### src/rtl/sram_arbiter_if.sv
// Requester and SRAM-pin bundle around sram_arbiter.
// slave = the arbiter's view; master = requesters and board SRAM.
interface sram_arbiter_if;
  logic        cpu_req;
  logic        cpu_we;
  logic [19:0] cpu_addr;
  logic [7:0]  cpu_wdata;
  logic [7:0]  cpu_rdata;
  logic        cpu_ack;

  logic        vid_req;
  logic [18:0] vid_addr;
  logic [15:0] vid_rdata;
  logic        vid_ack;

  logic [18:0] sram_a;
  logic [15:0] sram_dout;
  logic        sram_doe;
  logic [15:0] sram_din;
  logic        sram_wel;
  logic        sram_lbl;
  logic        sram_ubl;

  modport slave (
    input  cpu_req, cpu_we, cpu_addr, cpu_wdata, vid_req, vid_addr, sram_din,
    output cpu_rdata, cpu_ack, vid_rdata, vid_ack,
    output sram_a, sram_dout, sram_doe, sram_wel, sram_lbl, sram_ubl
  );

  modport master (
    output cpu_req, cpu_we, cpu_addr, cpu_wdata, vid_req, vid_addr, sram_din,
    input  cpu_rdata, cpu_ack, vid_rdata, vid_ack,
    input  sram_a, sram_dout, sram_doe, sram_wel, sram_lbl, sram_ubl
  );
endinterface

### src/rtl/sram_arbiter.sv
// Round-robin arbiter sharing one async SRAM between a byte-wide CPU port and a word-wide video read port.
// Request-to-ack latency WAIT_STATES+2 cycles; the losing port simply keeps req high until it is served.
module sram_arbiter #(
  parameter int unsigned WAIT_STATES = 1,
  parameter bit          VIDEO_FIRST = 1'b1
) (
  input logic           clk,
  input logic           n_reset,
  sram_arbiter_if.slave bus
);
  typedef enum logic [1:0] {IDLE, ACCESS, RECOVER} state_t;

  state_t      state_q, state_d;
  logic [2:0]  wait_q, wait_d;
  logic        gnt_vid_q, gnt_vid_d;
  logic        we_q, we_d;
  logic [18:0] word_q, word_d;
  logic        lane_q, lane_d;
  logic [7:0]  wdata_q, wdata_d;
  logic        last_vid_q, last_vid_d;

  logic [18:0] sram_a_q, sram_a_d;
  logic [15:0] sram_dout_q, sram_dout_d;
  logic        sram_doe_q, sram_doe_d;
  logic        sram_wel_q, sram_wel_d;
  logic        sram_lbl_q, sram_lbl_d;
  logic        sram_ubl_q, sram_ubl_d;
  logic        cpu_ack_q, cpu_ack_d;
  logic        vid_ack_q, vid_ack_d;
  logic [7:0]  cpu_rdata_q, cpu_rdata_d;
  logic [15:0] vid_rdata_q, vid_rdata_d;

  logic        take_vid;

  // Video wins unless the CPU also asks and video had the previous grant.
  assign take_vid = bus.vid_req && (!bus.cpu_req || !last_vid_q);

  always_comb begin
    state_d     = state_q;
    wait_d      = wait_q;
    gnt_vid_d   = gnt_vid_q;
    we_d        = we_q;
    word_d      = word_q;
    lane_d      = lane_q;
    wdata_d     = wdata_q;
    last_vid_d  = last_vid_q;
    sram_a_d    = sram_a_q;
    sram_dout_d = sram_dout_q;
    sram_doe_d  = sram_doe_q;
    sram_wel_d  = 1'b1;
    sram_lbl_d  = 1'b1;
    sram_ubl_d  = 1'b1;
    cpu_ack_d   = 1'b0;
    vid_ack_d   = 1'b0;
    cpu_rdata_d = cpu_rdata_q;
    vid_rdata_d = vid_rdata_q;

    case (state_q)
      IDLE: begin
        if (bus.cpu_req || bus.vid_req) begin
          gnt_vid_d = take_vid;
          we_d      = !take_vid && bus.cpu_we;
          word_d    = take_vid ? bus.vid_addr : bus.cpu_addr[19:1];
          lane_d    = bus.cpu_addr[0];
          wdata_d   = bus.cpu_wdata;
          wait_d    = 3'(WAIT_STATES);
          state_d   = ACCESS;
        end
      end
      ACCESS: begin
        if (wait_q == 3'd0) begin
          state_d = RECOVER;
          if (gnt_vid_q) begin
            vid_ack_d   = 1'b1;
            vid_rdata_d = bus.sram_din;
          end else begin
            cpu_ack_d = 1'b1;
            if (!we_q) cpu_rdata_d = lane_q ? bus.sram_din[15:8] : bus.sram_din[7:0];
          end
        end else begin
          wait_d = wait_q - 3'd1;
        end
      end
      RECOVER: begin
        last_vid_d = gnt_vid_q;
        state_d    = IDLE;
      end
      default: state_d = IDLE;
    endcase

    // Strobes follow the next state so they come straight out of flops.
    // RECOVER keeps address and doe from ACCESS for write hold time.
    if (state_d == ACCESS) begin
      sram_a_d = word_d;
      if (we_d) begin
        sram_wel_d  = 1'b0;
        sram_lbl_d  = lane_d;
        sram_ubl_d  = !lane_d;
        sram_doe_d  = 1'b1;
        sram_dout_d = {wdata_d, wdata_d};
      end else begin
        sram_lbl_d = 1'b0;
        sram_ubl_d = 1'b0;
        sram_doe_d = 1'b0;
      end
    end else if (state_d == IDLE) begin
      sram_doe_d = 1'b0;
    end
  end

  always_ff @(posedge clk or negedge n_reset) begin
    if (!n_reset) begin
      state_q     <= IDLE;
      wait_q      <= 3'd0;
      gnt_vid_q   <= 1'b0;
      we_q        <= 1'b0;
      word_q      <= 19'd0;
      lane_q      <= 1'b0;
      wdata_q     <= 8'd0;
      last_vid_q  <= !VIDEO_FIRST;
      sram_a_q    <= 19'd0;
      sram_dout_q <= 16'd0;
      sram_doe_q  <= 1'b0;
      sram_wel_q  <= 1'b1;
      sram_lbl_q  <= 1'b1;
      sram_ubl_q  <= 1'b1;
      cpu_ack_q   <= 1'b0;
      vid_ack_q   <= 1'b0;
      cpu_rdata_q <= 8'd0;
      vid_rdata_q <= 16'd0;
    end else begin
      state_q     <= state_d;
      wait_q      <= wait_d;
      gnt_vid_q   <= gnt_vid_d;
      we_q        <= we_d;
      word_q      <= word_d;
      lane_q      <= lane_d;
      wdata_q     <= wdata_d;
      last_vid_q  <= last_vid_d;
      sram_a_q    <= sram_a_d;
      sram_dout_q <= sram_dout_d;
      sram_doe_q  <= sram_doe_d;
      sram_wel_q  <= sram_wel_d;
      sram_lbl_q  <= sram_lbl_d;
      sram_ubl_q  <= sram_ubl_d;
      cpu_ack_q   <= cpu_ack_d;
      vid_ack_q   <= vid_ack_d;
      cpu_rdata_q <= cpu_rdata_d;
      vid_rdata_q <= vid_rdata_d;
    end
  end

  assign bus.sram_a    = sram_a_q;
  assign bus.sram_dout = sram_dout_q;
  assign bus.sram_doe  = sram_doe_q;
  assign bus.sram_wel  = sram_wel_q;
  assign bus.sram_lbl  = sram_lbl_q;
  assign bus.sram_ubl  = sram_ubl_q;
  assign bus.cpu_ack   = cpu_ack_q;
  assign bus.vid_ack   = vid_ack_q;
  assign bus.cpu_rdata = cpu_rdata_q;
  assign bus.vid_rdata = vid_rdata_q;
endmodule

### src/flat_wrapper.sv
// flat-port wrapper written by rule: the top's interface ports become plain ports
module sram_arbiter_flat 
#(
  parameter int unsigned WAIT_STATES = 1,
  parameter bit          VIDEO_FIRST = 1'b1
)
  (clk, n_reset, bus_cpu_req, bus_cpu_we, bus_cpu_addr, bus_cpu_wdata, bus_vid_req, bus_vid_addr, bus_sram_din, bus_cpu_rdata, bus_cpu_ack, bus_vid_rdata, bus_vid_ack, bus_sram_a, bus_sram_dout, bus_sram_doe, bus_sram_wel, bus_sram_lbl, bus_sram_ubl);
  sram_arbiter_if bus_i ();
  input logic clk;
  input logic n_reset;
  input wire logic [$bits(bus_i.cpu_req)-1:0] bus_cpu_req;
  input wire logic [$bits(bus_i.cpu_we)-1:0] bus_cpu_we;
  input wire logic [$bits(bus_i.cpu_addr)-1:0] bus_cpu_addr;
  input wire logic [$bits(bus_i.cpu_wdata)-1:0] bus_cpu_wdata;
  input wire logic [$bits(bus_i.vid_req)-1:0] bus_vid_req;
  input wire logic [$bits(bus_i.vid_addr)-1:0] bus_vid_addr;
  input wire logic [$bits(bus_i.sram_din)-1:0] bus_sram_din;
  output wire logic [$bits(bus_i.cpu_rdata)-1:0] bus_cpu_rdata;
  output wire logic [$bits(bus_i.cpu_ack)-1:0] bus_cpu_ack;
  output wire logic [$bits(bus_i.vid_rdata)-1:0] bus_vid_rdata;
  output wire logic [$bits(bus_i.vid_ack)-1:0] bus_vid_ack;
  output wire logic [$bits(bus_i.sram_a)-1:0] bus_sram_a;
  output wire logic [$bits(bus_i.sram_dout)-1:0] bus_sram_dout;
  output wire logic [$bits(bus_i.sram_doe)-1:0] bus_sram_doe;
  output wire logic [$bits(bus_i.sram_wel)-1:0] bus_sram_wel;
  output wire logic [$bits(bus_i.sram_lbl)-1:0] bus_sram_lbl;
  output wire logic [$bits(bus_i.sram_ubl)-1:0] bus_sram_ubl;
  assign bus_i.cpu_req = bus_cpu_req;
  assign bus_i.cpu_we = bus_cpu_we;
  assign bus_i.cpu_addr = bus_cpu_addr;
  assign bus_i.cpu_wdata = bus_cpu_wdata;
  assign bus_i.vid_req = bus_vid_req;
  assign bus_i.vid_addr = bus_vid_addr;
  assign bus_i.sram_din = bus_sram_din;
  assign bus_cpu_rdata = bus_i.cpu_rdata;
  assign bus_cpu_ack = bus_i.cpu_ack;
  assign bus_vid_rdata = bus_i.vid_rdata;
  assign bus_vid_ack = bus_i.vid_ack;
  assign bus_sram_a = bus_i.sram_a;
  assign bus_sram_dout = bus_i.sram_dout;
  assign bus_sram_doe = bus_i.sram_doe;
  assign bus_sram_wel = bus_i.sram_wel;
  assign bus_sram_lbl = bus_i.sram_lbl;
  assign bus_sram_ubl = bus_i.sram_ubl;
  sram_arbiter #(.WAIT_STATES(WAIT_STATES), .VIDEO_FIRST(VIDEO_FIRST)) u_core (.clk(clk), .n_reset(n_reset), .bus(bus_i));
endmodule
### config.mk
export PLATFORM = ihp-sg13g2
export DESIGN_NAME = sram_arbiter_flat
export DESIGN_NICKNAME = d
export VERILOG_FILES = /design/src/rtl/sram_arbiter_if.sv /design/src/rtl/sram_arbiter.sv /design/src/flat_wrapper.sv
export SDC_FILE = /design/constraint.sdc
export NUM_CORES = 1
export LEC_CHECK = 0
export BUFFER_PORTS_ARGS = -buffer_cell sg13g2_buf_2
export CELL_PAD_IN_SITES_DETAIL_PLACEMENT = 0
export CELL_PAD_IN_SITES_GLOBAL_PLACEMENT = 1
export CORE_AREA = 18 18 179 134
export DETAILED_ROUTE_END_ITERATION = 10
export DIE_AREA = 0 0 197 152
export HOLD_SLACK_MARGIN = 0.12
export PLACE_DENSITY = 0.93
export SKIP_LAST_GASP = 1
export SYNTH_ARGS = -nofsm -noshare
export SYNTH_HDL_FRONTEND = slang
export SYNTH_SLANG_ARGS = --single-unit
### constraint.sdc
create_clock -name clk -period 1.1 [get_ports clk]
set_input_delay 0.055 -clock clk [delete_from_list [all_inputs] [get_ports clk]]
set_output_delay 0.055 -clock clk [all_outputs]
set_load 0.005 [all_outputs]
### ihp-sg13g2_excerpts/config.mk
# Excerpt of ihp-sg13g2/config.mk
# A value set with ?= is a default, which the design's own settings replace.
export DONT_USE_CELLS += \
sg13g2_lgcp_1 \
sg13g2_sighold \
sg13g2_slgcp_1 \
sg13g2_dfrbp_2
export MIN_ROUTING_LAYER    ?= Metal2
export MAX_ROUTING_LAYER    ?= Metal5
### ihp-sg13g2_excerpts/tech.lef
# Excerpt of ihp-sg13g2/lef/sg13g2_tech.lef
LAYER Metal1
  TYPE ROUTING ;
  DIRECTION HORIZONTAL ;
  PITCH 0.42 ;
  WIDTH 0.16 ;
END Metal1
LAYER Metal2
  TYPE ROUTING ;
  DIRECTION VERTICAL ;
  PITCH 0.48 ;
  WIDTH 0.20 ;
END Metal2
LAYER Metal3
  TYPE ROUTING ;
  DIRECTION HORIZONTAL ;
  PITCH 0.42 ;
  WIDTH 0.20 ;
END Metal3
LAYER Metal4
  TYPE ROUTING ;
  DIRECTION VERTICAL ;
  PITCH 0.48 ;
  WIDTH 0.20 ;
END Metal4
LAYER Metal5
  TYPE ROUTING ;
  DIRECTION HORIZONTAL ;
  PITCH 0.42 ;
  WIDTH 0.20 ;
END Metal5
# Excerpt of ihp-sg13g2/lef/sg13g2_stdcell.lef
SITE CoreSite
  CLASS CORE ;
  SIZE 0.48 BY 3.78 ;
END CoreSite
### ihp-sg13g2_excerpts/setRC.tcl
# Excerpt of ihp-sg13g2/setRC.tcl
# kohm/um and pF/um, for estimates until the routed wires are extracted.
set_layer_rc -layer Metal2 -resistance 2.53519E-03 -capacitance 1.69121E-04
set_layer_rc -layer Metal3 -resistance 1.54329E-03 -capacitance 1.82832E-04
set_layer_rc -layer Metal4 -resistance 6.31424E-04 -capacitance 1.66454E-04
set_layer_rc -layer Metal5 -resistance 6.84051E-04 -capacitance 8.57431E-05
set_wire_rc -signal -resistance 2.07259E-03 -capacitance 1.73072E-04
set_wire_rc -clock -resistance 2.48603E-03 -capacitance 1.44812E-04
### ihp-sg13g2_excerpts/cells.lib
/* Excerpt of the cell library that the flow read, with its values unchanged. Cells: for some kinds
   of gate, the type with the most instances after synthesis of run 1. Some cells of the worst setup
   path after layout of run 1 are included. Delay tables are given for some arcs of that path, cut
   to the rows and columns near its slews and loads. Of an arc's conditions, only those that set its
   delay on the path are kept. The other tables are samples, cut to their first index points.
   Everything else is left out. */
/* ihp-sg13g2/lib/sg13g2_stdcell_typ_1p20V_25C.lib */
library (sg13g2_stdcell_typ_1p20V_25C) {
  delay_model : table_lookup;
  capacitive_load_unit (1,pf);
  leakage_power_unit : "1pW";
  time_unit : "1ns";
  voltage_unit : "1V";
  nom_temperature : 25;
  nom_voltage : 1.2;
  operating_conditions (sg13g2_stdcell_typ_1p20V_25C) {
    process : 1;
    temperature : 25;
    voltage : 1.2;
  }
  power_lut_template (POWER_7x7ds1) {
    variable_1 : input_transition_time;
    variable_2 : total_output_net_capacitance;
  }
  lu_table_template (TIMING_DELAY_7x7ds1) {
    variable_1 : input_net_transition;
    variable_2 : total_output_net_capacitance;
  }
  power_lut_template (passive_POWER_7x1ds1) {
    variable_1 : input_transition_time;
  }
  cell (sg13g2_a21oi_1) {
    area : 9.072;
    pin (Y) {
      direction : "output";
      function : "!((A1*A2)+B1)";
      timing () {
        related_pin : "B1";
        timing_sense : negative_unate;
        timing_type : combinational;
        when : "(A1 * !A2)";
        cell_fall (TIMING_DELAY_7x7ds1) {
          index_1 ("0.0186, 0.0966, 0.174");
          index_2 ("0.001, 0.0234, 0.039");
          values ( \
            "0.0222611, 0.0743531, 0.10908", \
            "0.0440485, 0.120523, 0.158282", \
            "0.0556424, 0.155019, 0.199287" \
          );
        }
      }
    }
    pin (A1) {
      direction : "input";
      capacitance : 0.00301392;
    }
    pin (A2) {
      direction : "input";
      capacitance : 0.00304949;
    }
    pin (B1) {
      direction : "input";
      capacitance : 0.00287829;
    }
  }
  cell (sg13g2_buf_1) {
    area : 7.2576;
    pin (X) {
      direction : "output";
      function : "A";
      timing () {
        related_pin : "A";
        timing_sense : positive_unate;
        timing_type : combinational;
        cell_rise (TIMING_DELAY_7x7ds1) {
          index_1 ("0.0966, 0.174");
          index_2 ("0.001, 0.0234");
          values ( \
            "0.0829743, 0.149228", \
            "0.103788, 0.170779" \
          );
        }
        cell_fall (TIMING_DELAY_7x7ds1) {
          index_1 ("0.0186, 0.0966");
          index_2 ("0.001, 0.0234");
          values ( \
            "0.0526983, 0.107891", \
            "0.0854813, 0.142136" \
          );
        }
      }
    }
    pin (A) {
      direction : "input";
      capacitance : 0.00226339;
    }
  }
  cell (sg13g2_dfrbpq_1) {
    area : 48.9888;
    cell_leakage_power : 510.516;
    pin (Q) {
      direction : "output";
      function : "IQ";
    }
    pin (CLK) {
      direction : "input";
      capacitance : 0.00276968;
      internal_power () {
        rise_power (passive_POWER_7x1ds1) {
          index_1 ("0.0186, 0.0966, 0.174");
          values ( \
            "0.0110468, 0.0106605, 0.0106869" \
          );
        }
      }
    }
    pin (D) {
      direction : "input";
      capacitance : 0.00141962;
    }
    pin (RESET_B) {
      direction : "input";
      capacitance : 0.00508666;
    }
    ff (IQ,IQN) {
      clear : "RESET_B'";
      clocked_on : "CLK";
      next_state : "D";
    }
  }
  cell (sg13g2_dfrbpq_2) {
    area : 50.8032;
    pin (Q) {
      direction : "output";
      function : "IQ";
      timing () {
        related_pin : "CLK";
        timing_sense : non_unate;
        timing_type : rising_edge;
        cell_fall (TIMING_DELAY_7x7ds1) {
          index_1 ("0.0186, 0.0966, 0.174");
          index_2 ("0.001, 0.0468");
          values ( \
            "0.166796, 0.229169", \
            "0.204373, 0.266674", \
            "0.229688, 0.291984" \
          );
        }
      }
    }
    pin (CLK) {
      direction : "input";
      capacitance : 0.00277906;
    }
    pin (D) {
      direction : "input";
      capacitance : 0.00142328;
    }
    pin (RESET_B) {
      direction : "input";
      capacitance : 0.00513072;
    }
    ff (IQ,IQN) {
      clear : "RESET_B'";
      clocked_on : "CLK";
      next_state : "D";
    }
  }
  cell (sg13g2_inv_1) {
    area : 5.4432;
    cell_leakage_power : 63.0032;
    pin (Y) {
      direction : "output";
      function : "!(A)";
    }
    pin (A) {
      direction : "input";
      capacitance : 0.00286745;
    }
  }
  cell (sg13g2_mux2_1) {
    area : 18.144;
    cell_leakage_power : 246.339;
    pin (X) {
      direction : "output";
      function : "(!S*A0)+(S*A1)";
      internal_power () {
        related_pin : "S";
        rise_power (POWER_7x7ds1) {
          index_1 ("0.0186, 0.0966");
          index_2 ("0.001, 0.0234");
          values ( \
            "0.00907677, 0.00945737", \
            "0.00898543, 0.00934673" \
          );
        }
      }
    }
    pin (A0) {
      direction : "input";
      capacitance : 0.00278055;
    }
    pin (A1) {
      direction : "input";
      capacitance : 0.00288461;
    }
    pin (S) {
      direction : "input";
      capacitance : 0.00505031;
    }
  }
  cell (sg13g2_nand3_1) {
    area : 9.072;
    pin (Y) {
      direction : "output";
      function : "!(A*B*C)";
      timing () {
        related_pin : "C";
        timing_sense : negative_unate;
        timing_type : combinational;
        cell_fall (TIMING_DELAY_7x7ds1) {
          index_1 ("0.0966, 0.174");
          index_2 ("0.001, 0.0234, 0.039");
          values ( \
            "0.0828929, 0.223763, 0.317191", \
            "0.099889, 0.250183, 0.344842" \
          );
        }
      }
    }
    pin (A) {
      direction : "input";
      capacitance : 0.00287977;
    }
    pin (B) {
      direction : "input";
      capacitance : 0.00300949;
    }
    pin (C) {
      direction : "input";
      capacitance : 0.00297917;
    }
  }
  cell (sg13g2_nor2_2) {
    area : 10.8864;
    pin (Y) {
      direction : "output";
      function : "!(A+B)";
      timing () {
        related_pin : "A";
        timing_sense : negative_unate;
        timing_type : combinational;
        cell_rise (TIMING_DELAY_7x7ds1) {
          index_1 ("0.0186, 0.0966, 0.174");
          index_2 ("0.001, 0.0234, 0.039, 0.0648");
          values ( \
            "0.0393946, 0.106203, 0.15156, 0.226241", \
            "0.0627281, 0.136898, 0.183051, 0.258155", \
            "0.0745904, 0.16073, 0.209575, 0.286174" \
          );
        }
      }
    }
    pin (A) {
      direction : "input";
      capacitance : 0.00580332;
    }
    pin (B) {
      direction : "input";
      capacitance : 0.00560432;
    }
  }
  cell (sg13g2_o21ai_1) {
    area : 9.072;
    cell_leakage_power : 126.64;
    pin (Y) {
      direction : "output";
      function : "!((A1+A2)*B1)";
      timing () {
        related_pin : "A1";
        timing_sense : negative_unate;
        timing_type : combinational;
        cell_rise (TIMING_DELAY_7x7ds1) {
          index_1 ("0.0186, 0.0966");
          index_2 ("0.001, 0.0234, 0.039");
          values ( \
            "0.0668415, 0.223627, 0.330984", \
            "0.0953483, 0.256032, 0.363672" \
          );
        }
      }
    }
    pin (A1) {
      direction : "input";
      capacitance : 0.00337155;
    }
    pin (A2) {
      direction : "input";
      capacitance : 0.0033406;
    }
    pin (B1) {
      direction : "input";
      capacitance : 0.00320963;
    }
  }
}
# Yosys cells after proc, flatten, opt, wreduce, memory -nomap -nowiden

Index checks and enable logic that the tools add are counted.

Flip-flop bits (word level): 101
Bits in latches: 0
Bits in writable memories: 0
ROM bits: 0
Input bits: 68
Output and inout bits: 65
Word-level logic and storage cells: 75
Memories kept: 0

$add $sub $neg: 1
Multiply operators: 0
Div/mod/pow operators: 0
Magnitude comparators: 0
Equality and inequality tests: 5
Shift operators: 0
Mux-type cells: 31
Bitwise operators: 2
Reductions and logical operators: 18

Operators by type and width:

| cell                  | count |
|---|---|
| $mux W19              | 3 |
| $mux W8               | 3 |
| $mux W1               | 19 |
| $mux W3               | 2 |
| $pmux W3 S2           | 1 |
| $reduce_and A3 Y1     | 2 |
| $eq A2 B1 Y1 const B  | 2 |
| $logic_not A1 Y1      | 4 |
| $logic_not A2 Y1      | 2 |
| $mux W2               | 2 |
| $pmux W2 S2           | 1 |
| $reduce_and A2 Y1     | 2 |
| $reduce_and A4 Y1     | 1 |
| $reduce_bool A2 Y1    | 2 |
| $logic_not A3 Y1      | 1 |
| $sub A3 B1 Y3 const B | 1 |
| $eq A2 B2 Y1 const B  | 1 |
| $logic_and A1 B1 Y1   | 2 |
| $logic_or A1 B1 Y1    | 2 |
| $ne A2 B1 Y1 const B  | 1 |
| $ne A2 B2 Y1 const B  | 1 |
| $not A1 Y1            | 2 |

# Depth between registers and ports, before layout

Gate-level depths: netlist of run 1.

Depth after elaboration: 9
Depth in mapped cells: 6
Mapped depth without buffers: 4

# Worst setup path before layout of run 1

Ideal clock, no wire load.

Kind: flip-flop to flip-flop
Start point: reg u_core.wait_q[0]
End point: reg u_core.sram_dout_q[10] (netlist: u_core.bus.sram_dout[10])
Library setup time: 122 ps
Data arrival time: 893 ps
Required time: 978 ps
Slack: 85 ps
Stages on the path, launching flop included: 7
Path buffers: 2
Clock period less this slack: 1015 ps
Cells stage by stage: dfrbpq_1 -> or3_1 -> and2_1 -> buf_1 -> a21oi_1 -> buf_2 -> mux2_1

Longest elaborated chain between the ends: 5

Ends and longest elaborated chain:

| what                               | line                | text |
|---|---|---|
| start: declaration                 | sram_arbiter.sv:14  | `logic [2:0] wait_q, wait_d;` |
| start signal: assignment           | sram_arbiter.sv:133 | `wait_q <= wait_d;` |
| $logic_not A3 Y1                   | sram_arbiter.sv:71  | `if (wait_q == 3'd0) begin` |
| $mux W2                            | sram_arbiter.sv:71  |  |
| $pmux W2 S2                        | sram_arbiter.sv:58  | `case (state_q)` |
| $eq A2 B1 Y1                       | sram_arbiter.sv:93  | `if (state_d == ACCESS) begin` |
| $reduce_and A2 Y1 (no source line) | --                  |  |
| end signal: assignment             | sram_arbiter.sv:141 | `sram_dout_q <= sram_dout_d;` |
| end: declaration                   | sram_arbiter.sv:23  | `logic [15:0] sram_dout_q, sram_dout_d;` |

No other way between the ends.
A chain may end at the register's enable or synchronous reset.

# Final worst setup path of run 1

Start point: reg u_core.state_q[0]
End point: reg u_core.word_q[12]

Longest elaborated chain between the ends: 2

Ends and longest elaborated chain:

| what                     | line                | text |
|---|---|---|
| start: declaration       | sram_arbiter.sv:13  | `state_t state_q, state_d;` |
| start signal: assignment | sram_arbiter.sv:132 | `state_q <= state_d;` |
| $logic_not A2 Y1         | sram_arbiter.sv:58  |  |
| $mux W19                 | sram_arbiter.sv:58  |  |
| net u_core.word_d[12]    | sram_arbiter.sv:17  | `logic [18:0] word_q, word_d;` |
| end signal: assignment   | sram_arbiter.sv:136 | `word_q <= word_d;` |
| end: declaration         | sram_arbiter.sv:17  |  |

The timed path passes the listed nets, and every way through them passes these cells.

# The excerpt's cells in the synthesized netlist of run 1

Instances and area:

| library cell     | count | area of all instances (um^2) |
|---|---|---|
| dfrbpq_1         | 93    | 4556.0 |
| inv_1            | 48    | 261.3 |
| mux2_1           | 42    | 762.0 |
| o21ai_1          | 42    | 381.0 |
| a21oi_1          | 41    | 372.0 |
| buf_1            | 23    | 166.9 |
| nand3_1          | 2     | 18.1 |
| nor2_2           | 1     | 10.9 |
| other types (20) | 81    | 910.7 |
| total            | 373   | 7438.9 |

# Cell delays on the worst setup path of the routed design of run 1

Extracted parasitics: loads include the wires, and delays are computed at the effective capacitance, not at the whole load.

Kind: flip-flop to flip-flop
Launch clock arrival: 0.2920 ns

Arc by arc:

| library cell | pins     | edges        | input wire delay (ns) | slew at the input (ns) | load (pF) | cell delay (ns) |
|---|---|---|---|---|---|---|
| dfrbpq_2     | CLK to Q | rise to fall | 0.0000                | 0.0284                 | 0.0171    | 0.1934 |
| nor2_2       | A to Y   | fall to rise | 0.0001                | 0.0389                 | 0.0332    | 0.1423 |
| nand3_1      | C to Y   | rise to fall | 0.0006                | 0.1512                 | 0.0078    | 0.1400 |
| buf_4        | A to X   | fall to fall | 0.0001                | 0.0937                 | 0.0429    | 0.1275 |
| buf_1        | A to X   | fall to fall | 0.0007                | 0.0478                 | 0.0049    | 0.0748 |
| o21ai_1      | A1 to Y  | fall to rise | 0.0000                | 0.0258                 | 0.0138    | 0.1592 |
| buf_1        | A to X   | rise to rise | 0.0002                | 0.1649                 | 0.0043    | 0.1112 |
| a21oi_1      | B1 to Y  | rise to fall | 0.0001                | 0.0328                 | 0.0028    | 0.0308 |

Data arrival time: 1.2729 ns
Required time: 1.2788 ns
Slack: 0.0059 ns

==> results.txt, run 1 <==
The flow ran to the end, but the final reports show violations. The final reports fail on max-fanout violations. The largest driver fanout on the critical path is 6, and the die area is 29,900 µm². For the vias after detailed routing, the log shows 3,594. Counting flops and latches in the post-synthesis netlist gives 93. The run gives 4 as the number of optimization iterations in the first detailed-route pass. The region available for standard cell placement spans 18,200 µm². Across the run, the number of max-cap violations was 0. Fraction of the cycle the final worst path needs: 0.995. The layout has 844 filler cells. The analysis attributes to cell leakage a power of 563 nW. The distinct cell type count of the synthesized netlist is 28, and the clock edge transition at the registers on the reported setup and hold paths is 30 ps. After detailed routing, the number of vias per cell comes to 5.62. For the area occupied by multi-input gates, the log shows 2350 µm². Starting density of the core: 0.409. The path class of the tightest hold or removal check is register to register. The number of top-level pins came out at 133.

The total power of the final layout is 0.0155 W, and the final setup skew is 12.7 ps. Relative to the synthesized area, the layout overhead comes to 47.9%. The utilization of the core after routing is 0.605, and the count of final max-slew check failures is 0. For the total routing resource utilization after global routing, the log shows 0.0785. For the number of max-fanout violations in the final report, the log shows 1. Endpoint kind of the worst setup timing path: a register.

Power spread over the standard cell area amounts to 1410 nW/µm². The H-tree was split into 4 levels. The tap cell count was 0. The total overflow left after global routing is 0. The part of the Yosys area used for sequential elements was 0.612; the number of warnings issued by yosys was 1. Number of instances in the synthesized netlist: 373. The HPWL reported at the end of detailed placement is 13,300 µm, and the CTS sink count is 93.

Clock latency on the worst-skew pair, taken at its later pin, is 300 ps. The floorplan step set the die width to 197 µm. The via count of the first global-routing pass is 3,815. The synthesized area per cell is 19.9 µm².

Entering global routing, the biggest net connects 17 pins. In this run the cell area of the synthesized design comes to 7440 µm². The floorplan has 30 rows. The maximum clock rate came out at 914 MHz.

Setup violations remaining at the end of the flow were counted as 0. The hold violation total from the final report is 0. The run gives 17 as the number of buffers created by CTS. Setup repair after global routing could not meet its margin everywhere. IR analysis of the VDD net gives a maximum drop of 18.4 mV. The worst setup path is launched from a register. Port buffering added 132 buffers. The terminating pin of the worst hold path was u_core.bus.sram_doe. In this run the deepest clock path goes through 2 buffers. The number of cells on the worst reg-to-reg path is 7. TritonCTS built the clock tree.

The tools report the launch instance of the worst min-delay path as u_core.bus.sram_doe. The instance count along the most critical hold path was 2. The worst setup slack for register-to-register paths was 6 ps; the actual transition at the worst max-transition pin was 215 ps. The main flop type after synthesis is sg13g2_dfrbpq_1.

In the final layout, flip-flops and latches occupy 4560 µm². The routed length per instance is 27.6 µm, and the height of the die is 152 µm. Counting every net in the synthesized netlist gives 441. The layout cell share with drive strength beyond 1 is 0.314. Summed over all layers, the routed wires come to 17,700 µm.

Remaining routing DRC violations: 0. The first global-routing pass estimated 26,500 µm of wire. The run gives 1280 ps as the required time at the worst-slack endpoint. The logs give 0 for the post-route antenna net violation count and 0 for the initial antenna violation count. The logs give 225 for the initial DRC count and 0.914 for the worst slew margin relative to its limit. The worst register-to-register path ends at u_core.word_q[12]. The repair_antennas step left the layout with diodes totalling 0. The tools report the cell chosen for the clock root as sg13g2_buf_8. The congestion estimate from routability-driven global placement came to 0.555.

Kind of critical path: register to register. Subtracting the final worst setup slack from the clock period gives 1090 ps. Arrival time reported for the critical path endpoint: 1270 ps. The startpoint of the worst-slack reg-to-reg timing path was u_core.state_q[0]. The net count of the finished layout is 707.
## sequential cells by signal (all words and copies together), names as in the netlist
| register | cells |
|---|---|
| u_core.bus.sram_dout | 8 |
| u_core.we_q | 1 |
| u_core.bus.sram_doe | 1 |
| u_core.bus.vid_ack | 1 |
| u_core.last_vid_q | 1 |
| u_core.bus.cpu_rdata | 8 |
| u_core.state_q | 2 |
| u_core.word_q | 19 |
| u_core.wdata_q | 8 |
| u_core.bus.sram_lbl | 1 |
| u_core.wait_q | 3 |
| u_core.gnt_vid_q | 1 |
| u_core.bus.vid_rdata | 16 |
| u_core.bus.sram_wel | 1 |
| u_core.lane_q | 1 |
| u_core.bus.sram_a | 19 |
| u_core.bus.cpu_ack | 1 |
| u_core.bus.sram_ubl | 1 |
## final cells by class
class	instances	share of cell area
clock buffers	17	0.0681
clock inverters	3	0.00148
repair buffers	277	0.279
multi-input cells	202	0.214
flip-flops and latches	93	0.414
inverters	48	0.0238
## layout by cell type (no fill, tap or decap), types with 2 or more instances in the layout
cell and n:
sg13g2_buf_2 148, sg13g2_dfrbpq_1 92, sg13g2_dlygate4sd3_1 67, sg13g2_inv_1 51, sg13g2_buf_1 45, sg13g2_o21ai_1 42
sg13g2_mux2_1 42, sg13g2_a21oi_1 40, sg13g2_nand2_1 23, sg13g2_nand4_1 19, sg13g2_buf_16 16, sg13g2_buf_4 11
sg13g2_mux2_2 8, sg13g2_buf_8 7, sg13g2_and2_1 4, sg13g2_a22oi_1 3, sg13g2_and2_2 2, sg13g2_nand2b_1 2
sg13g2_nand3_1 2, sg13g2_nand2_2 2, sg13g2_a21o_1 2, sg13g2_nor2_1 2
## cell families (layout without fill, tap and decap cells)
family / after synthesis / after routing / share of synthesized area
compound gates: 88 / 88 / 0.109
mux: 50 / 50 / 0.124
flops: 93 / 93 / 0.612
buf+inv: 78 / 345 / 0.0737
simple gates: 64 / 64 / 0.0810
## metrics by stage
stage	hold WS (ps)	setup WS [ps]	setup TNS, ps	cell area [µm²]	std cells
2_1_floorplan	135	85.5	0	7440	373
3_3_place_gp	220	19.9	0	8890	538
3_5_place_dp	218	-41.5	-189	8890	538
4_1_cts	287	4.68	0	10800	628
5_1_grt	289	-48.7	-376	11000	640
6_report	283	5.88	0	11000	640
## worst max path at each step
stage	startpoint	end	slack, ps
final	u_core.state_q[0]	u_core.word_q[12]	6
after global routing	u_core.state_q[0]	u_core.bus.sram_a[12]	-50
after CTS	u_core.state_q[0]	u_core.bus.vid_rdata[0]	5
after floorplan	u_core.wait_q[0]	u_core.bus.sram_dout[10]	90
after global placement	u_core.state_q[0]	u_core.bus.sram_a[10]	20
after detailed placement	u_core.state_q[0]	u_core.bus.sram_a[10]	-40
## worst max-delay path: stages (launching register included)
cell	delay, ps
sg13g2_dfrbpq_2	190
sg13g2_nor2_2	140
sg13g2_nand3_1	140
sg13g2_buf_4	130
sg13g2_buf_1	70
sg13g2_o21ai_1	160
sg13g2_buf_1	110
sg13g2_a21oi_1	30
## synthesized netlist by cell type, drive strengths merged, types with 2 or more instances
master	n	area (µm²)
nand4	19	207
a21oi	41	372
dfrbpq	93	4560
inv	48	261
nand2	25	185
nor2b	2	21.8
nand2b	3	32.7
nand3	2	18.1
mux2	50	922
o21ai	42	381
nor2	3	25.4
a22oi	3	32.5
a21o	2	25.4
and2	6	54.4
buf	30	287
## per-layer routing
| layer | wire, µm | up-vias | GRT usage |
|---|---|---|---|
| Metal2 | 9000 | 1651 | 0.187 |
| Metal3 | 8350 | 79 | 0.131 |
| Metal4 | 347 | 0 | 0.00236 |
| Metal5 | 0 | - | 0 |
| Metal1 | - | 1864 | - |
## timing repair
| action | 4_1_cts | 5_1_grt |
|---|---|---|
| hold buffers | 67 | 0 |
| hold endpoints to repair | 89 | 0 |
| setup buffers | 3 | 12 |
| setup endpoints to repair | 13 | 62 |
| resized for setup | 1 | 30 |
| pin swaps | 3 | 28 |
## report_power, final
part	internal (W)	switching (W)	total, W
clock network	0.00218	0.000998	0.00318
logic	0.00264	0.00216	0.00481
registers	0.00688	0.000596	0.00748
total	0.0117	0.00376	0.0155
No activity file was read; power rests on OpenSTA's default activity.
==> run 2: changes to the inputs <==
--- a/config.mk
+++ b/config.mk
@@ -5,12 +5,13 @@
 export SDC_FILE = /design/constraint.sdc
 export NUM_CORES = 1
 export LEC_CHECK = 0
+export ABC_AREA = 1
 export BUFFER_PORTS_ARGS = -buffer_cell sg13g2_buf_2
 export CELL_PAD_IN_SITES_DETAIL_PLACEMENT = 0
 export CELL_PAD_IN_SITES_GLOBAL_PLACEMENT = 1
-export CORE_AREA = 18 18 179 134
+export CORE_AREA = 20 20 184 138
 export DETAILED_ROUTE_END_ITERATION = 10
-export DIE_AREA = 0 0 197 152
+export DIE_AREA = 0 0 204 158
 export HOLD_SLACK_MARGIN = 0.12
 export PLACE_DENSITY = 0.93
 export SKIP_LAST_GASP = 1
==> run 2 against run 1 <==
- the flow still finishes with violations (max-fanout violations)
- global-route usage is 0.36 points lower
- design area is 0.68% higher
- worst hold slack worse by 110 ps
- largest cell class unchanged
==> results.txt, run 2 <==
For the final setup skew, the log shows 4.48 ps (-8.22 ps). The run gives 1270 ps (about the same) as the required time at the worst-slack endpoint. The worst register-to-register path begins at u_core.state_q[1].

The logs give 0.911 (-0.00288) for the worst slew margin relative to its limit and 18,600 µm² (+2.1%) for the core outline area. The run gives 13,600 µm (+2.1%) as the HPWL reported at the end of detailed placement. The vias after detailed routing is 3,843 (+6.9%), and the post-layout instance count excluding filler cells is 718 (+12%).

Leaving out fill and tap cells, the most frequent cells in the layout are sg13g2_buf_2 (149), sg13g2_nand2_1 (146), sg13g2_dfrbpq_1 (92), sg13g2_dlygate4sd3_1 (67), sg13g2_inv_1 (42). For the global-route wire length before repair, the log shows 27,700 µm (+4.3%). The startpoint type of the worst setup path is a register.

The final critical-path setup slack was 52.7 ps (+46.9 ps). The tools report the initial DRC count as 204 (-9.3%). For the CTS sink count, the log shows 93 (unchanged). The number of optimization iterations in the first detailed-route pass came out at 4 (unchanged). For the internal portion of total power, the log shows 0.0113 W (-3.2%).

The via count of the first global-routing pass is 4,068 (+6.6%), and the placement-stage worst setup slack is -50.1 ps (-8.56 ps). The run gives 463 (+24%) as the number of instances in the synthesized netlist. The final net count is 785 (+11%).

The net switching component of the power was 0.00388 W (+3.1%); the largest driver fanout on the critical path was 7 (+1). Number of buffers created by CTS: 17 (unchanged). The worst setup path is captured at a register.

The logs give 18,000 µm (+1.9%) for the post-detailed-routing wire length and 0 (unchanged) for the initial antenna violation count. The synthesized area per cell is 16.3 µm² (-18%), and the shortest period the worst path allows is 1050 ps (-46.9 ps). The kind of critical path was register to register.

The worst setup slack for register-to-register paths was 50 ps (+50 ps). The synthesized area is 7540 µm² (+1.4%). The leftover overflow at the end of global routing is 0 (unchanged). Number of levels in the clock H-tree: 4 (unchanged). The fraction of the cycle the final worst path needs was 0.952 (-0.0426); the post-synthesis to final-layout area growth was 46.8%.

Maximum number of pins on one net before global-route repair: 17 (unchanged). The share of total power in combinational logic was 0.306 (-0.005); the clock edge transition at the registers on the reported setup and hold paths was 30 ps (about the same). The worst hold path class was input port to register. The final reports fail on max-fanout violations. The final antenna diode count came out at 0 (unchanged). The cell type with the highest aggregate area in the netlist was sg13g2_dfrbpq_1. The number of vias per cell after detailed routing came out at 5.35 (-4.7%).

The most used flip-flop cell after synthesis is sg13g2_dfrbpq_1. The part of the Yosys area used for sequential elements was 0.604 (-0.00855); the distinct cell type count of the synthesized netlist was 19 (-32%). The post-route antenna net violation count is 0 (unchanged).

sg13g2_nand2_1 is the most common cell in the netlist. The net count of the mapped netlist was 531 (+20%); the placement row count was 30 (unchanged). The number of max-fanout violations in the final report was 1 (unchanged). The hold violation total from the final report was 0 (unchanged); the layout cell share with drive strength beyond 1 was 0.281 (-0.0327). The tools report the terminating pin of the worst hold path as u_core.gnt_vid_q.

The cell count of the worst reg-to-reg path came out at 9 (+2). The count of endpoints failing setup in the final report was 0 (unchanged). The maximum vdd drop came out at 12.3 mV (-33%). The number of register bits inferred by synthesis is 93 (unchanged). Launch instance of the worst min-delay path: bus_vid_req.

Leading cell type in the layout, fill and taps excluded: sg13g2_buf_2. The logs give 0.485 (+0.002) for the fraction of power consumed by sequential logic and 0.0152 W (-1.7%) for the total power of the final layout. Counting instances in the post-synthesis netlist gives the leading cell types as sg13g2_nand2_1 (150), sg13g2_dfrbpq_1 (93), sg13g2_inv_1 (40), sg13g2_nand3_1 (37), sg13g2_o21ai_1 (37).

Arrival time reported for the critical path endpoint: 1220 ps (-50 ps). TritonCTS built the clock tree. The worst register-to-register path ends at u_core.bus.sram_dout[14]. The actual transition at the worst max-transition pin was 222 ps (+7.23 ps); the die area was 32,200 µm² (+7.6%). Relative contribution of the clock network to total power: 0.209 (+0.003). The number of warnings issued by yosys is 1 (unchanged), and the switching part of the total power is 0.255 (+0.0118). The tools report the buffer levels on the longest clock path as 2 (unchanged). The run gives 0 (unchanged) as the tap cell count.

The fraction of synthesized cell area taken by the top area cell type came out at 0.604 (-0.00855). The standby leakage power was 570 nW (+1.1%); the final design instance area without fill was 11,100 µm² (+0.68%). The starting density of the core came out at 0.406 (-0.00273). The cell area reported after detailed placement was 9030 µm² (+1.6%). The count of max-cap constraint violations is 0 (unchanged). The routability congestion estimate was 0.554 (about the same); the maximum clock rate was 955 MHz (+4.5%). The routed length per instance is 25.1 µm (-9.1%).

The logs give 0.0749 (-0.00362) for the total routing resource utilization after global routing and 133 (unchanged) for the number of top-level pins. The height of the die came out at 158 µm (+3.9%). Overall die width: 204 µm (+3.6%).

The cell chosen for the clock root was sg13g2_buf_8. Sorting the synthesized cells by area gives the leading types as sg13g2_dfrbpq_1 (60%), sg13g2_nand2_1 (14%), sg13g2_nand3_1 (4.4%). The clock latency reported for the late side of the worst-skew pair was 300 ps (about the same); the total power per unit cell area was 1370 nW/µm² (-2.3%). The tools report the remaining routing DRC violations as 0 (unchanged).

Instance count along the most critical hold path: 6 (+4). The count of final max-slew check failures is 0 (unchanged), and the number of I/O port buffers is 132 (unchanged). The number of placed instances with taps included was 624 (+16%). The run finished, with violations left.
==> run 2: cell count changes after synthesis, sizes merged, moves of 3 or more <==
cell	delta
nand4	-19
nand3	+35
o21ai	-5
a22oi	-3
and2	+13
nor2	+3
a21oi	-18
nand2b	+17
inv	-7
nand2	+130
mux2	-49
==> run 2: stage by stage <==
stage                     hold WS (ps)  utilization  TNS [ps]
after floorplan                    152            -         0
after global placement             234        0.487         0
after detailed placement           243        0.487      -368
after CTS                          136        0.588         0
after global routing               184        0.597     -44.8
final                              174        0.597         0
==> run 2: logic make-up (layout without fill, tap and decap cells) <==
family	Yosys count	after routing	share of synthesized area
muxes	1	1	0.00241
buffers and inverters	70	325	0.0681
DFF	93	93	0.604
AOI/OAI and AO/OA	60	60	0.0722
and+or+nand+nor	239	239	0.253
==> run 2: metal layers <==
layer,routed length [µm],GRT usage,up-vias
Metal1,-,-,2039
Metal3,8010,0.120,56
Metal2,9790,0.189,1748
Metal5,0,0,-
Metal4,240,0.000712,0
==> run 2: power groups by stage <==
| stage | sequential, W | clock, W | combinational, W |
|---|---|---|---|
| 2_1_floorplan | 0.00726 | 0 | 0.00236 |
| 3_3_place_gp | 0.00737 | 0 | 0.00405 |
| 3_5_place_dp | 0.00740 | 0 | 0.00421 |
| 4_1_cts | 0.00737 | 0.00323 | 0.00442 |
| 5_1_grt | 0.00748 | 0.00336 | 0.00521 |
| 6_report | 0.00737 | 0.00318 | 0.00466 |
==> run 2: repair_timing <==
item,4_1_cts,5_1_grt
pin swaps,0,2
hold endpoints to repair,90,0
resized for setup,1,27
hold buffers,67,0
endpoints found under the setup margin,20,56
setup buffers,2,5
==> run 2: area by class of cell <==
| class | instances | area (µm²) |
|---|---|---|
| repair buffers | 264 | 3030 |
| flip-flops and latches | 93 | 4560 |
| clock buffers | 17 | 749 |
| fillers | 946 | 7490 |
| inverters | 41 | 227 |
| multi-input cells | 300 | 2490 |
| clock inverters | 3 | 16.3 |
==> run 2: critical path, stage by stage (launching register included) <==
cell             delay [ps]
sg13g2_dfrbpq_1         200
sg13g2_nor2_2            90
sg13g2_nand2_2          100
sg13g2_buf_8            100
sg13g2_inv_1             30
sg13g2_nand2_1           80
sg13g2_nand2_2           60
sg13g2_buf_2             90
sg13g2_nand3_1          100
sg13g2_nand2_1           70
==> run 2: worst max path at each step <==
| stage | endpoint | depth (start not counted) | start |
|---|---|---|---|
| floorplan | u_core.bus.cpu_rdata[5] | 7 | u_core.state_q[0] |
| global placement | u_core.bus.cpu_rdata[3] | 6 | u_core.wait_q[0] |
| detailed placement | u_core.bus.cpu_rdata[2] | 7 | u_core.state_q[0] |
| CTS | u_core.bus.sram_a[16] | 8 | u_core.state_q[1] |
| global route | u_core.bus.sram_dout[14] | 9 | u_core.state_q[1] |
| finish | u_core.bus.sram_dout[14] | 9 | u_core.state_q[1] |
==> run 3: changes to the inputs <==
--- a/config.mk
+++ b/config.mk
@@ -14,6 +14,7 @@
 export DIE_AREA = 0 0 204 158
 export HOLD_SLACK_MARGIN = 0.12
 export PLACE_DENSITY = 0.93
+export RECOVER_POWER = 50
 export SKIP_LAST_GASP = 1
 export SYNTH_ARGS = -nofsm -noshare
 export SYNTH_HDL_FRONTEND = slang
==> run 3 against run 2 <==
- the flow still finishes with violations (max-fanout violations)
- clock skew about the same
- sequential cell count unchanged
- worst hold slack lost 8.7 ps
- critical endpoint unchanged
- largest cell class unchanged
==> results.txt, run 3 (synthesis results as in run 2) <==
The run finished, with violations left. The final reports fail on max-fanout violations. The tools report the placement row count as 30 (unchanged).

The tools report the number of max-fanout violations in the final report as 1 (unchanged). Initial antenna violation count: 0 (unchanged). The cell chosen for the clock root is sg13g2_buf_8.

The height of the die is 158 µm (unchanged), and the count of endpoints failing setup in the final report is 0 (unchanged). For the total routing resource utilization after global routing, the log shows 0.0749 (unchanged). The number of buffers created by CTS was 17 (unchanged). Clock edge transition at the registers on the reported setup and hold paths: 30 ps (about the same).

The remaining routing DRC violations was 0 (unchanged). The maximum clock rate is 949 MHz (-0.62%), and the largest stage delay on the critical path is 200 ps (about the same). The post-synthesis to final-layout area growth came out at 44.8%.

The tools report the via count of the first global-routing pass as 4,068 (unchanged). HPWL reported at the end of detailed placement: 13,600 µm (unchanged). The run gives 3,856 (+0.34%) as the vias after detailed routing. For the number of top-level pins, the log shows 133 (unchanged).

The slowest stage of the critical path is the sg13g2_dfrbpq_1 cell. The number of I/O port buffers was 132 (unchanged); the share of total power in combinational logic was 0.296 (-0.010). The buffer levels on the longest clock path was 2 (unchanged); the switching part of the total power was 0.257 (+0.00259). The post-detailed-routing wire length is 18,000 µm (-0.11%).

Leaving out fill and tap cells, the most frequent cells in the layout are sg13g2_nand2_1 (146), sg13g2_buf_1 (99), sg13g2_dfrbpq_1 (92), sg13g2_buf_2 (80), sg13g2_dlygate4sd3_1 (67). The setup path with the least slack is of type register to register. The internal portion of total power is 0.0111 W (-1.9%), and the arrival time reported for the critical path endpoint is 1230 ps (about the same). The number of optimization iterations in the first detailed-route pass was 4 (unchanged). Placement-stage worst setup slack: -50.1 ps (unchanged). The run gives 4.71 ps (+0.226 ps) as the final setup skew. The run gives 0 (unchanged) as the count of final max-slew check failures. For the clock latency reported for the late side of the worst-skew pair, the log shows 290 ps (about the same). For the core outline area, the log shows 18,600 µm² (unchanged). Overall die width: 204 µm (unchanged). The number of vias per cell after detailed routing was 5.37 (+0.34%).

The standby leakage power was 568 nW (-0.22%). The tools report the fraction of power consumed by sequential logic as 0.491 (+0.006). The actual transition at the worst max-transition pin came out at 233 ps (+10.7 ps).

The count of max-cap constraint violations was 0 (unchanged); the number of levels in the clock H-tree was 4 (unchanged). The net switching component of the power is 0.00385 W (-0.55%), and the CTS sink count is 93 (unchanged). Largest driver fanout on the critical path: 7 (unchanged). The run gives 11.5 mV (-6.7%) as the maximum vdd drop.

The signal on the critical path passes through nor2_2 -> nand2_2 -> buf_8 -> inv_1 -> nand2_1 -> nand2_2 -> buf_2 -> nand3_1 -> nand2_1. Final antenna diode count: 0 (unchanged). STA classifies the critical path endpoint as a register. The tap cell count was 0 (unchanged); the routed length per instance was 25.1 µm (-0.11%). The total power per unit cell area is 1370 nW/µm² (-0.21%), and the leftover overflow at the end of global routing is 0 (unchanged).

The fraction of the cycle the final worst path needs is 0.958 (+0.00598), and the worst slew margin relative to its limit is 0.907 (-0.00426). The leading cell type in the layout, fill and taps excluded is sg13g2_nand2_1. The shortest period the worst path allows came out at 1050 ps (+6.58 ps). The logs give 0 (unchanged) for the post-route antenna net violation count and 27,700 µm (unchanged) for the global-route wire length before repair. The final critical-path setup slack is 46.2 ps (-6.58 ps), and the worst hold margin is 165 ps (-8.66 ps). The hold violation total from the final report came out at 0 (unchanged). The starting density of the core is 0.406 (unchanged), and the total power of the final layout is 0.0150 W (-1.6%).

The layout cell share with drive strength beyond 1 came out at 0.182 (-0.0989). The worst hold path class was input port to register. The required time at the worst-slack endpoint is 1270 ps (about the same). The worst setup path is launched from a register. The relative contribution of the clock network to total power came out at 0.212 (+0.003). The initial DRC count is 200 (-2.0%). The tools report the die area as 32,200 µm² (unchanged).

For the final net count, the log shows 785 (unchanged). TritonCTS built the clock tree. The tools report the routability congestion estimate as 0.554 (unchanged).

The maximum number of pins on one net before global-route repair is 17 (unchanged).
[run 3: final timing paths]
path | endpoint | cells past startpoint | start | slack (ps)
min in group asynchronous | u_core.wdata_q[2] | 2 | n_reset | 460
setup / recovery | u_core.bus.sram_dout[14] | 9 | u_core.state_q[1] | 50
hold reg to reg | u_core.bus.vid_rdata[6] | 2 | u_core.bus.vid_rdata[6] | 290
hold / removal | u_core.bus.sram_ubl | 5 | bus_vid_req | 170
max in group asynchronous | u_core.bus.vid_rdata[3] | 4 | n_reset | 80
setup reg to reg | u_core.bus.sram_dout[14] | 9 | u_core.state_q[1] | 50
[run 3: critical path, delay by kind of cell (launching register included)]
kind                   cells  cell delay (ps)
flip-flops                 1              200
AND/OR/NAND/NOR            6              510
buffers and inverters      3              220
[run 3: per-layer routing]
| metal | GRT usage | routed length [µm] | vias to the layer above | share of wire |
|---|---|---|---|---|
| Metal2 | 0.189 | 9750 | 1758 | 0.54 |
| Metal1 | - | - | 2040 | - |
| Metal5 | 0 | 6 | - | 0.00033 |
| Metal3 | 0.120 | 8040 | 56 | 0.45 |
| Metal4 | 0.000712 | 226 | 2 | 0.013 |
[run 3: final cells by class]
type	count	area [µm²]
clock buffers	17	749
clock inverters	3	16.3
fillers	988	7640
inverters	41	227
multi-input cells	300	2490
flip-flops and latches	93	4560
repair buffers	264	2880
[run 3: power by group through the flow]
stage | sequential, W | combinational, W | clock (W)
2_1_floorplan | 0.00726 | 0.00236 | 0
3_3_place_gp | 0.00737 | 0.00405 | 0
3_5_place_dp | 0.00740 | 0.00421 | 0
4_1_cts | 0.00737 | 0.00442 | 0.00323
5_1_grt | 0.00747 | 0.00500 | 0.00336
6_report | 0.00736 | 0.00444 | 0.00318
[run 3: per-stage QoR]
step,cells,cell area [µm²],TNS [ps],util
CTS,713,10900,0,0.588
detailed placement,624,9030,-368,0.487
floorplan,463,7540,0,-
global route,718,10900,-44.7,0.589
global placement,624,9030,0,0.487
finish,718,10900,0,0.589
[run 3: what timing repair did]
item	in CTS	in global routing
resized for setup	1	27
hold buffers	67	0
setup buffers	2	5
endpoints found under the setup margin	20	56
pin swaps	0	2
hold endpoints to repair	90	0
